--- src/rtl/ram_porta_arbiter.sv ---
// ram_porta_arbiter
// -----------------
// Arbitrates two requesters onto RAM_Interface port A (byte-addressable
// data port, one-cycle read latency). Requester 0 is the core load/store
// path; requester 1 is an auxiliary master (UART loader / debug).
// One command is granted per cycle, and the granted command is registered
// onto the RAM port. Read data is steered back to the requester that
// issued the read, together with an rvalid strobe two cycles after grant.
//
// Configuration macro:
//   ARB_RR_EN  defined   -> round-robin arbitration on ties (1-bit pointer)
//              undefined -> fixed priority (m0 first) with a starvation
//                           guard that force-grants m1 after STARVE_LIMIT
//                           consecutive waiting cycles
//
// Parameters:
//   STARVE_LIMIT  cycles m1 may wait before it is force-granted (1..15)
//
// Ports:
//   clk, rst                   clock, synchronous active-high reset
//   m0_*/m1_* req,we,re,addr,din   requester commands (held until gnt)
//   m0_gnt, m1_gnt             combinational accept strobes
//   m0_rvalid, m1_rvalid       read data valid for that requester
//   m0_rdata, m1_rdata         read data (mirror of ram_doutA)
//   ram_weA, ram_reA,
//   ram_addrA, ram_dinA        registered RAM port A command
//   ram_doutA                  RAM read data, one cycle after command

module ram_porta_arbiter #(
    parameter int unsigned STARVE_LIMIT = 4
) (
    input  logic        clk,
    input  logic        rst,

    input  logic        m0_req,
    input  logic [1:0]  m0_we,
    input  logic [2:0]  m0_re,
    input  logic [31:0] m0_addr,
    input  logic [31:0] m0_din,
    output logic        m0_gnt,
    output logic        m0_rvalid,
    output logic [31:0] m0_rdata,

    input  logic        m1_req,
    input  logic [1:0]  m1_we,
    input  logic [2:0]  m1_re,
    input  logic [31:0] m1_addr,
    input  logic [31:0] m1_din,
    output logic        m1_gnt,
    output logic        m1_rvalid,
    output logic [31:0] m1_rdata,

    output logic [1:0]  ram_weA,
    output logic [2:0]  ram_reA,
    output logic [31:0] ram_addrA,
    output logic [31:0] ram_dinA,
    input  logic [31:0] ram_doutA
);

    // Selected (granted) command
    logic        any_gnt;
    logic [1:0]  sel_we;
    logic [2:0]  sel_re;
    logic [31:0] sel_addr;
    logic [31:0] sel_din;
    logic        is_write;
    logic        is_read;

    // Read-owner pipeline: stage 1 aligns with the command on ram_*,
    // stage 2 aligns with ram_doutA.
    logic        s1_valid;
    logic        s1_id;
    logic        s2_valid;
    logic        s2_id;

`ifdef ARB_RR_EN
    // 1 = m1 was granted most recently; reset value makes m0 win first tie
    logic        last_m1;
`else
    localparam logic [3:0] LIMIT = 4'(STARVE_LIMIT);
    logic [3:0]  wait_cnt;
    logic        starve;

    assign starve = (wait_cnt == LIMIT);
`endif

    // Grant decision. Nothing is granted while rst is high.
    always_comb begin
        m0_gnt = 1'b0;
        m1_gnt = 1'b0;
        if (!rst) begin
            if (m0_req && m1_req) begin
`ifdef ARB_RR_EN
                if (last_m1) begin
                    m0_gnt = 1'b1;
                end else begin
                    m1_gnt = 1'b1;
                end
`else
                if (starve) begin
                    m1_gnt = 1'b1;
                end else begin
                    m0_gnt = 1'b1;
                end
`endif
            end else begin
                m0_gnt = m0_req;
                m1_gnt = m1_req;
            end
        end
    end

    // Command mux. A write wins over a read in an illegal both-set command.
    always_comb begin
        any_gnt  = m0_gnt | m1_gnt;
        sel_we   = m1_gnt ? m1_we   : m0_we;
        sel_re   = m1_gnt ? m1_re   : m0_re;
        sel_addr = m1_gnt ? m1_addr : m0_addr;
        sel_din  = m1_gnt ? m1_din  : m0_din;
        is_write = any_gnt && (sel_we != 2'b00);
        is_read  = any_gnt && (sel_we == 2'b00) && (sel_re != 3'b000);
    end

    // RAM port register. Idle and no-op grants drive the port to all zero.
    always_ff @(posedge clk) begin
        if (rst) begin
            ram_weA   <= '0;
            ram_reA   <= '0;
            ram_addrA <= '0;
            ram_dinA  <= '0;
        end else if (is_write) begin
            ram_weA   <= sel_we;
            ram_reA   <= '0;
            ram_addrA <= sel_addr;
            ram_dinA  <= sel_din;
        end else if (is_read) begin
            ram_weA   <= '0;
            ram_reA   <= sel_re;
            ram_addrA <= sel_addr;
            ram_dinA  <= '0;
        end else begin
            ram_weA   <= '0;
            ram_reA   <= '0;
            ram_addrA <= '0;
            ram_dinA  <= '0;
        end
    end

    // Owner pipeline; clearing both stages on reset drops reads in flight.
    always_ff @(posedge clk) begin
        if (rst) begin
            s1_valid <= 1'b0;
            s1_id    <= 1'b0;
            s2_valid <= 1'b0;
            s2_id    <= 1'b0;
        end else begin
            s1_valid <= is_read;
            s1_id    <= m1_gnt;
            s2_valid <= s1_valid;
            s2_id    <= s1_id;
        end
    end

`ifdef ARB_RR_EN
    // Pointer follows every grant, including no-op grants.
    always_ff @(posedge clk) begin
        if (rst) begin
            last_m1 <= 1'b1;
        end else if (any_gnt) begin
            last_m1 <= m1_gnt;
        end
    end
`else
    // Count consecutive cycles m1 has been kept waiting, saturating.
    always_ff @(posedge clk) begin
        if (rst) begin
            wait_cnt <= '0;
        end else if (!m1_req || m1_gnt) begin
            wait_cnt <= '0;
        end else if (!starve) begin
            wait_cnt <= wait_cnt + 4'd1;
        end
    end
`endif

    // Response steering
    always_comb begin
        m0_rvalid = s2_valid && !s2_id;
        m1_rvalid = s2_valid &&  s2_id;
        m0_rdata  = ram_doutA;
        m1_rdata  = ram_doutA;
    end

endmodule

--- config.mk ---
export PLATFORM = ihp-sg13g2
export DESIGN_NAME = ram_porta_arbiter
export DESIGN_NICKNAME = d
export VERILOG_FILES = /design/src/rtl/ram_porta_arbiter.sv
export SDC_FILE = /design/constraint.sdc
export NUM_CORES = 1
export LEC_CHECK = 0
export ABC_AREA = 0
export BUFFER_PORTS_ARGS = -buffer_cell sg13g2_buf_4
export CAP_MARGIN = 20
export CORE_MARGIN = 30
export CORE_UTILIZATION = 39
export DETAILED_ROUTE_END_ITERATION = 12
export PLACE_DENSITY = 0.78
export SKIP_CTS_REPAIR_TIMING = 1
export SYNTH_ARGS = -nofsm -noshare
export SYNTH_HDL_FRONTEND = slang
export SYNTH_SLANG_ARGS = --single-unit
--- constraint.sdc ---
create_clock -name clk -period 0.9 [get_ports clk]
set_input_delay 0.09 -clock clk [delete_from_list [all_inputs] [get_ports clk]]
set_output_delay 0.09 -clock clk [all_outputs]
set_load 0.05 [all_outputs]
# [Yosys cells after proc, flatten, opt, wreduce, memory -nomap -nowiden]
# Cells that the tools add are included.
[word_totals] reg_bits=77 latch_bits=0 ramBits=0 rom_bits=0 out_inout_bits=137 word_cells=41 memories=0
[classes] addsub=1 mul=0 n_div=0 magnitude_cmp=0 eq_ne=1 shifts=0 muxes=12 n_bitwise=3 reduce_logical=15
[op_table] op="two-way mux 32 bit" n=4
[op_table] op="logical AND 1 bit" n=6
[op_table] op="two-way mux 1 bit" n=6
[op_table] op="adder 4 x 1 -> 4 bit, second input constant" n=1
[op_table] op="equality test 4 x 3 -> 1 bit, second input constant" n=1
[op_table] op="OR reduction 2 bit" n=2
[op_table] op="two-way mux 3 bit" n=1
[op_table] op="nonzero test 3 bit" n=1
[op_table] op="OR reduction 3 bit" n=1
[op_table] op="zero test 1 bit" n=2
[op_table] op="zero test 2 bit" n=1
[op_table] op="two-way mux 2 bit" n=1
[op_table] op="inverter 1 bit" n=2
[op_table] op="nonzero test 2 bit" n=1
[op_table] op="logical OR 1 bit" n=1
[op_table] op="bitwise OR 1 bit" n=1

# [Longest topological paths before layout]
# Gate-level depths: netlist of the first run.
[logic_depth] depth_word=10 depth_mapped=7

# [Worst setup path before layout of the first run]
# OpenSTA, ideal clock, no wires.
[synth_timing] path_type="flip-flop to flip-flop" startpoint="register wait_cnt[2]" endpoint="register s1_valid" setup_ps=122 arrival_ps=974 path_slack_ps=-196 stages_incl_launch_ff=6 period_less_slack_ps=1096 cell_sequence="dfrbpq_1 nor2b_2 a21oi_2 buf_4 nor2_2 mux2_1"
[synth_between] elab_chain_len=8
[synth_rtl] element="start: declaration" line_no="81" source="logic [3:0] wait_cnt;"
[synth_rtl] element="start signal: assignment" line_no="181" source="wait_cnt <= wait_cnt + 4'd1;"
[synth_rtl] element="equality test 4 x 3 -> 1 bit (*)" line_no="84" source="assign starve = (wait_cnt == LIMIT);"
[synth_rtl] element="two-way mux 1 bit (*)" line_no="100" source="if (starve) begin"
[synth_rtl] element="two-way mux 1 bit (*)" line_no="92" source="if (m0_req && m1_req) begin"
[synth_rtl] element="two-way mux 1 bit (*)" line_no="91" source="if (!rst) begin"
[synth_rtl] element="via m1_gnt" line_no="49" source="output logic m1_gnt,"
[synth_rtl] element="two-way mux 2 bit" line_no="116" source="sel_we = m1_gnt ? m1_we : m0_we;"
[synth_rtl] element="zero test 2 bit" line_no="121" source="is_read = any_gnt && (sel_we == 2'b00) && (sel_re != 3'b000);"
[synth_rtl] element="logical AND 1 bit" line_no="121"
[synth_rtl] element="logical AND 1 bit (*)" line_no="121"
[synth_rtl] element="end signal: assignment" line_no="157" source="s1_valid <= is_read;"
[synth_rtl] element="end: declaration" line_no="71" source="logic s1_valid;"
# Mark *: on every way through the listed nets, which the timed path passes. The rest lies on a longest branch.
# A chain may end at the register's enable or synchronous reset.

# [Final worst setup path of the first run]
[layout_timing] startpoint="register wait_cnt[2]" endpoint="register ram_dinA[1]"
[layout_between] elab_chain_len=9
[layout_rtl] element="equality test 4 x 3 -> 1 bit (*)" line_no="84"
[layout_rtl] element="two-way mux 1 bit" line_no="100"
[layout_rtl] element="two-way mux 1 bit" line_no="92"
[layout_rtl] element="two-way mux 1 bit" line_no="91"
[layout_rtl] element="two-way mux 2 bit" line_no="116"
[layout_rtl] element="nonzero test 2 bit" line_no="120" source="is_write = any_gnt && (sel_we != 2'b00);"
[layout_rtl] element="logical AND 1 bit" line_no="120"
[layout_rtl] element="inverter 1 bit (no source line)"
[layout_rtl] element="OR reduction 2 bit (no source line)"
[layout_rtl] element="end signal: assignment" line_no="135" source="ram_dinA <= sel_din;"
[layout_rtl] element="end: declaration" line_no="56" source="output logic [31:0] ram_dinA,"
# Mark *: on every way between the ends. The rest lies on a longest branch, timed or not.

==> results of run 1 <==
-- cells in the mapped netlist (all sizes together), types with 3 or more instances --
library cell	n
a21oi	3
a22oi	64
buf	111
dfrbpq	77
nand2	8
nand3	71
nand4	3
nor2	14
nor2b	6
o21ai	69
-- flip-flops by register name, summed over array words and instances, names as in the netlist --
register and flops:
s2_id 1, s1_id 1, ram_reA 3, ram_dinA 32, ram_addrA 32, s2_valid 1, s1_valid 1, wait_cnt 4
ram_weA 2
-- layout by cell type (no fill, tap or decap), types with 2 or more instances in the layout --
cell,synthesis,final
nor2_1,11,10
nand4_1,3,3
inv_1,1,4
nand3_1,71,71
buf_16,1,5
nor2b_2,1,2
nand2_1,8,7
buf_8,5,51
buf_1,86,61
nor4_1,2,2
nor3_1,2,2
buf_4,5,225
buf_2,14,26
dfrbpq_2,0,2
a22oi_1,64,64
nor2b_1,5,4
o21ai_1,69,69
nor2_2,3,4
a21oi_1,2,2
dlygate4sd3_1,0,137
dfrbpq_1,77,75
xor2_1,2,2
tiehi,1,77
-- worst max-delay path, cell delays in order, from the launching register on --
cell and delay (ns):
dfrbpq_2 0.19, nor2b_2 0.12, a21o_2 0.16, buf_1 0.09
buf_2 0.11, buf_8 0.10, nand3_1 0.12, a22oi_1 0.14
-- path summary, 6_finish.rpt --
path / start / end / slack [ns] / cells past startpoint
max: wait_cnt[2] / ram_dinA[1] / -0.28 / 7
min: m0_we[1] / ram_weA[1] / 0.04 / 4
max reg2reg: wait_cnt[2] / ram_dinA[1] / -0.28 / 7
min reg2reg: s1_valid / s2_valid / 0.27 / 1
-- final cells by class --
cell class | instances | area [um2]
Sequential cell | 77 | 3780
Multi-Input combinational cell | 250 | 2420
Tie cell | 77 | 559
Inverter | 2 | 16.3
Fill cell | 592 | 3510
Clock inverter | 3 | 16.3
Timing Repair Buffer | 476 | 7130
Clock buffer | 29 | 479
-- power groups by stage --
stage	clock, mW	combinational (mW)	sequential [mW]
after global routing	2.71	2.15	4.90
final	2.53	2.05	4.89
after CTS	2.54	1.47	4.88
after floorplan	0	0.683	5.21
after global placement	0	1.44	4.93
after detailed placement	0	1.47	4.93
-- routing by layer --
metal   global-route usage  vias up  part of all wire
Metal5                   0        -                 0
Metal4              0.0114        0              0.11
Metal3               0.122      446              0.36
Metal2               0.215     2608              0.54
Metal1                   -     2445                 -
-- stage by stage --
| stage | setup WS [ns] | std cells | instance area, um2 | utilization | power (mW) |
|---|---|---|---|---|---|
| global route | -0.345 | 914 | 14400 | 0.804 | 9.76 |
| detailed placement | -0.274 | 729 | 11100 | 0.622 | 6.40 |
| floorplan | -0.186 | 517 | 7860 | - | 5.89 |
| global placement | -0.144 | 726 | 11100 | 0.621 | 6.36 |
| CTS | -0.396 | 761 | 11600 | 0.650 | 8.89 |
| finish | -0.284 | 914 | 14400 | 0.804 | 9.47 |
-- logic make-up (layout without fill, tap and decap cells) --
kind of cell,count (synthesis),in the layout,synth area share
flops,77,77,0.525
buf+inv,113,510,0.140
simple gates,109,109,0.136
xor+xnor,3,3,0.00606
compound gates,137,137,0.190
other cells,1,77,0.00101
mux,1,1,0.00252
==> flow_summary.ini, run 1 <==
[outcome]
outcome = complete, but fails checks
violations = fanout limit, setup timing

[synthesis]
netlist_instances = 441
ys.flop_type = dfrbpq_1
synth_area_um2 = 7190
ys_seq_area_frac = 0.525
yosysWarnings = 1
synth_seq_cells = 77
ys_types = 29
yosysTopAreaCell = dfrbpq_1
avgSynthCellArea_um2 = 16.3
synth.area.top_cells = dfrbpq_1 52%, a22oi_1 9.7%, nand3_1 9.0%, o21ai_1 8.7%, buf_1 8.7%
netlist.area_leader.share = 0.525

[global_route]
grt_pass1_wl_um = 35200
antenna_found_initial = 0
grt_pass1_vias = 4329
grt_max_degree = 17
grtUsageTotal = 0.0842
overflow = 0

[clocking]
cts_buffers = 17
clockBufferDepth = 2
clock_sinks = 77
path_clk_slew_ns = 0.04
worstSkewPairLatency_ns = 0.34
h-tree-depth = 4
root_buffer = buf_4
cts_tree = built

[sta]
whs_ns = 0.0428
setup_viol = 73
layout_setup_ws_ns = -0.284
fmax_mhz = 845
slew_headroom = 0.902
slew_viol_final = 0
period_needed_ns = 1.18
rsz0062_at_grt = true
tightest_slew_ns = 0.245
drv_fanout = 1
hold_viol_final = 0
finalCritPeriodShare = 1.32
finalSetupTns_ns = -13.92
clock-skew-final_ns = 0.00746

[layout]
syn_to_final_growth_pct = 100
drive_above_1_share = 0.349
nets = 1075
num_antenna_cells = 0

[power]
power.switching_mw = 2.02
p_int_mw = 7.45
pwr-share-seq = 0.516
leakage_nw = 413
swShare = 0.213
powerDensity_nw_per_um2 = 658
combinationalPowerShare = 0.217
ir_drop_mv = 24.3
clkPwrFrac = 0.267

[setup_path]
critPathKind = register to register
cp.required_ns = 1.08
end_kind = register
path_max_fanout = 8
crit_path_start_kind = register
crit_arrival_ns = 1.37

[job]
maxCapViolations = 0

[drt]
first_iter_violations = 605
post_drt_wl_per_cell_um = 36.8
drt-total-wl_um = 33700
ant_nets = 0
metal4_length_um = 3590
first_pass_iters = 4
route.detailed.drc = 0
metal2_length_um = 18100
vias = 5499
metal3_length_um = 12000
vias_per_cell = 6.02

[placement]
dpl.hpwl_um = 20900
portBuffers = 214
routabilityCongestion = 0.617

[floorplan]
rows = 35
start_util = 0.402
die_h_um = 196
core_um2 = 17900
io_pins = 311
n_tap_cell = 0
dieArea_um2 = 38300
die_x_um = 196

[worst_hold_path]
hold_path_class = primary input to register
(Power assumes the default switching activity.)
==> inputs of run 2 (changes only) <==
--- a/config.mk
+++ b/config.mk
@@ -6,13 +6,13 @@
 export NUM_CORES = 1
 export LEC_CHECK = 0
 export ABC_AREA = 0
-export BUFFER_PORTS_ARGS = -buffer_cell sg13g2_buf_4
 export CAP_MARGIN = 20
 export CORE_MARGIN = 30
 export CORE_UTILIZATION = 39
 export DETAILED_ROUTE_END_ITERATION = 12
-export PLACE_DENSITY = 0.78
+export DONT_BUFFER_PORTS = 1
 export SKIP_CTS_REPAIR_TIMING = 1
+export SLEW_MARGIN = 10
 export SYNTH_ARGS = -nofsm -noshare
 export SYNTH_HDL_FRONTEND = slang
 export SYNTH_SLANG_ARGS = --single-unit
==> flow_summary.ini, run 2 (synthesis gave the netlist of run 1 again) <==
[sta]
period_needed_ns = 1.24
tightest_slew_ns = 0.348
layout_setup_ws_ns = -0.336
clock-skew-final_ns = 0.00358
hold_viol_final = 46
finalSetupTns_ns = -12.96
rsz0062_at_grt = true
whs_ns = -0.129
finalCritPeriodShare = 1.37
setup_viol = 77
slew_viol_final = 0
fmax_mhz = 809
drv_fanout = 1
slew_headroom = 0.861

[setup_path]
end_kind = output pin
cpMostUsedCell = buf_8
cp.required_ns = 0.81
cpPeakStageDelay_ns = 0.18
rr_endpoint = ram_dinA[6]
critPathKind = register to output pin
crit_path_start_kind = register
path_delay_family = buffers and inverters
path_max_fanout = 3
r2r_start = wait_cnt[2]
r2r_slack_ns = -0.26
crit_arrival_ns = 1.15
path_cells = nor2b_2 -> a21oi_2 -> buf_8 -> buf_1 -> nor2_2 -> buf_8 -> buf_16
cp_num_buf_inv = 4
reg2reg_depth = 8
slowest_stage = dfrbpq_2
worstSetupStartpoint = wait_cnt[2]

[floorplan]
n_tap_cell = 0
die_x_um = 196
dieArea_um2 = 38300
die_h_um = 196
io_pins = 311
core_um2 = 17900
rows = 35
start_util = 0.402

[drt]
post_drt_wl_per_cell_um = 37.2
vias = 4142
ant_nets = 0
first_pass_iters = 4
drt-total-wl_um = 24600
vias_per_cell = 6.27
route.detailed.drc = 0
first_iter_violations = 494

[clocking]
clock_sinks = 77
cts_tree = built
worstSkewPairLatency_ns = 0.33
clockBufferDepth = 2
root_buffer = buf_4
h-tree-depth = 4
cts_buffers = 17
path_clk_slew_ns = 0.04

[placement]
routabilityCongestion = 0.597
dpl.hpwl_um = 17800
portBuffers = 0

[global_route]
grt-busiest-layer = Metal2
overflow = 0
grt_use_metal4 = 0.00706
grt_max_degree = 38
grt_pass1_wl_um = 29200
metal2_usage = 0.181
grt_use_metal3 = 0.106
grt_pass1_vias = 3445
grtUsageTotal = 0.0713
antenna_found_initial = 0

[worst_hold_path]
hp-start = m1_req
hold_path_class = primary input to register
whs_endpoint = ram_addrA[10]
whs_path_depth = 2

[outcome]
outcome = complete, but fails checks
violations = hold timing, fanout limit, setup timing

[layout]
num_antenna_cells = 0
layout_common_cells = 111 x dlygate4sd3_1, 77 x tiehi, 76 x dfrbpq_1, 71 x nand3_1, 69 x o21ai_1
drive_above_1_share = 0.160
syn_to_final_growth_pct = 50.0
final_common_cell = dlygate4sd3_1
nets = 822
reg_top3 = ram_addrA x32, ram_dinA x32, wait_cnt x4

[power]
power.switching_mw = 1.75
pwr-share-seq = 0.599
powerDensity_nw_per_um2 = 806
swShare = 0.201
leakage_nw = 556
p_int_mw = 6.94
ir_drop_mv = 4.74
clkPwrFrac = 0.285
combinationalPowerShare = 0.115

[job]
maxCapViolations = 0
-- run 2: cell types whose count changed in the layout (fill, tap and decap cells not counted), sizes merged --
cell	previous run	this run
buf	368	141
dlygate4sd3	137	111
-- run 2: how the worst max path moves through the flow --
stage / to / slack (ns) / depth (start not counted)
floorplan: s1_valid / -0.19 / 5
global placement: ram_dinA[15] / -0.11 / 6
detailed placement: ram_dinA[1] / -0.20 / 6
CTS: m1_gnt / -0.41 / 7
global route: m1_gnt / -0.41 / 7
finish: m1_gnt / -0.34 / 7
-- run 2: cell type report --
| type | instances | area, um2 |
|---|---|---|
| Fill cell | 854 | 7130 |
| Sequential cell | 77 | 3770 |
| Timing Repair Buffer | 223 | 3520 |
| Multi-Input combinational cell | 250 | 2420 |
| Tie cell | 77 | 559 |
| Clock buffer | 29 | 479 |
| Clock inverter | 3 | 16.3 |
| Inverter | 2 | 16.3 |
-- run 2: per-stage QoR --
step	instance area (um2)	utilization	setup WS (ns)	total power [mW]	std cells
after global placement	8090	0.452	-0.114	5.83	506
final	10800	0.602	-0.336	8.69	661
after global routing	10800	0.602	-0.412	8.98	661
after CTS	8580	0.479	-0.411	8.34	538
after detailed placement	8090	0.452	-0.203	5.85	506
after floorplan	7860	-	-0.186	5.89	517
-- run 2: worst reg2reg max path: cells and delay by family (launching register included) --
family	cells	stage delay, ns
simple gates	1	0.12
compound gates	3	0.32
flops	1	0.18
buf+inv	4	0.42
-- run 2: metal layers --
metal,wire length (um),share of wire,vias up
Metal5,0,0,-
Metal2,13000,0.53,1947
Metal3,9580,0.39,262
Metal1,-,-,1933
Metal4,1970,0.080,0
-- run 2: power groups by stage --
stage | sequential (mW) | combinational (mW) | clock [mW]
2_1_floorplan | 5.21 | 0.683 | 0
3_3_place_gp | 5.27 | 0.568 | 0
3_5_place_dp | 5.27 | 0.582 | 0
4_1_cts | 5.22 | 0.584 | 2.54
5_1_grt | 5.22 | 1.07 | 2.68
6_report | 5.21 | 1.00 | 2.48
==> inputs of run 3 (changes only) <==
--- a/config.mk
+++ b/config.mk
@@ -7,8 +7,9 @@
 export LEC_CHECK = 0
 export ABC_AREA = 0
 export CAP_MARGIN = 20
-export CORE_MARGIN = 30
+export CORE_MARGIN = 20
 export CORE_UTILIZATION = 39
+export CTS_BUF_LIST = sg13g2_buf_16
 export DETAILED_ROUTE_END_ITERATION = 12
 export DONT_BUFFER_PORTS = 1
 export SKIP_CTS_REPAIR_TIMING = 1
==> flow_summary.ini, run 3 (synthesis gave the netlist of run 1 again) <==
[outcome]
outcome = complete, but fails checks
violations = hold timing, fanout limit, setup timing

[clocking]
clockBufferDepth = 2
worstSkewPairLatency_ns = 0.22
clock_sinks = 77
cts_tree = built
h-tree-depth = 4
path_clk_slew_ns = 0.03
cts_buffers = 17
root_buffer = buf_16

[floorplan]
die_h_um = 176
n_tap_cell = 0
dieArea_um2 = 30900
start_util = 0.402
core_um2 = 17900
die_x_um = 176
io_pins = 311
rows = 35

[power]
ir_drop_mv = 16.4
p_total_mw = 10.1
leakage_nw = 553
powerDensity_nw_per_um2 = 940

[layout]
fillers = 894
drive_above_1_share = 0.133
syn_to_final_growth_pct = 50.2
fin_cells = 633
final_common_cell = dlygate4sd3_1
layout_common_cells = 106 x dlygate4sd3_1, 77 x tiehi, 76 x dfrbpq_1, 71 x nand3_1, 69 x o21ai_1
seq_area_um2 = 3770
multiInputGateArea_um2 = 2410
num_antenna_cells = 0
nets = 794
reg_top3 = ram_addrA x32, ram_dinA x32, wait_cnt x4

[global_route]
grt_max_degree = 38
grtUsageTotal = 0.0806
grt_pass1_vias = 3204
antenna_found_initial = 0
overflow = 0
grt_pass1_wl_um = 26600

[sta]
hold_viol_final = 3
fmax_mhz = 920
slew_headroom = 0.876
whs_ns = -0.00784
period_needed_ns = 1.09
clock-skew-final_ns = 0.0111
rsz0062_at_grt = true
layout_setup_ws_ns = -0.187
tightest_slew_ns = 0.311
drv_fanout = 2
finalCritPeriodShare = 1.21
setup_viol = 72
slew_viol_final = 0

[placement]
dpl.hpwl_um = 15500
portBuffers = 0
dpl.cell_count = 488
routabilityCongestion = 0.596

[setup_path]
path_delay_family = compound AO/OA/AOI/OAI gates
slowest_stage = dfrbpq_2
path_cells = nor2b_2 -> a21o_1 -> buf_4 -> buf_8 -> nand3_1 -> a22oi_1
r2r_start = wait_cnt[2]
cpPeakStageDelay_ns = 0.18
worstSetupStartpoint = wait_cnt[2]
crit_arrival_ns = 1.16
critPathKind = register to register
end_kind = register
cp.required_ns = 0.97
cp_num_buf_inv = 2
crit_path_start_kind = register
path_max_fanout = 8

[worst_hold_path]
hold_path_class = primary input to register
hp-start = m0_addr[23]

[drt]
first_iter_violations = 297
first_pass_iters = 4
ant_nets = 0
drt-total-wl_um = 22500
route.detailed.drc = 0
vias_per_cell = 6.36
post_drt_wl_per_cell_um = 35.6
vias = 4025

[job]
maxCapViolations = 0
run 3: layout make-up:
cell class | instances | share of cell area
multi-input cells | 250 | 0.224
inverters | 2 | 0.00151
tie cells | 77 | 0.0518
flip-flops and latches | 77 | 0.350
clock inverters | 15 | 0.00756
clock buffers | 17 | 0.0714
repair buffers | 195 | 0.295
run 3: metal layers:
layer | global-route usage | up-vias | wire length (um)
Metal5 | 0 | - | 0
Metal4 | 0.00748 | 0 | 1650
Metal3 | 0.120 | 223 | 8470
Metal2 | 0.206 | 1921 | 12400
Metal1 | - | 1881 | -
run 3: stage by stage:
stage                     setup TNS, ns  setup slack [ns]  cell area [um2]   util
after floorplan                   -4.72            -0.186             7860      -
after global placement            -6.45            -0.144             7720  0.431
after detailed placement          -8.34            -0.184             7720  0.431
after CTS                         -9.93            -0.244             8580  0.479
after global routing             -14.81            -0.269            10800  0.603
final                             -9.21            -0.187            10800  0.603
run 3: power breakdown:
| part | switching [mW] | internal, mW |
|---|---|---|
| Sequential | 0.352 | 4.86 |
| Clock | 1.22 | 2.77 |
| Combinational | 0.398 | 0.541 |
run 3: worst paths after layout:
path	to	slack, ns	depth (start not counted)
max	ram_dinA[6]	-0.19	6
min	ram_addrA[23]	-0.008	2
max reg2reg	ram_dinA[6]	-0.19	6
min reg2reg	s2_id	0.26	1
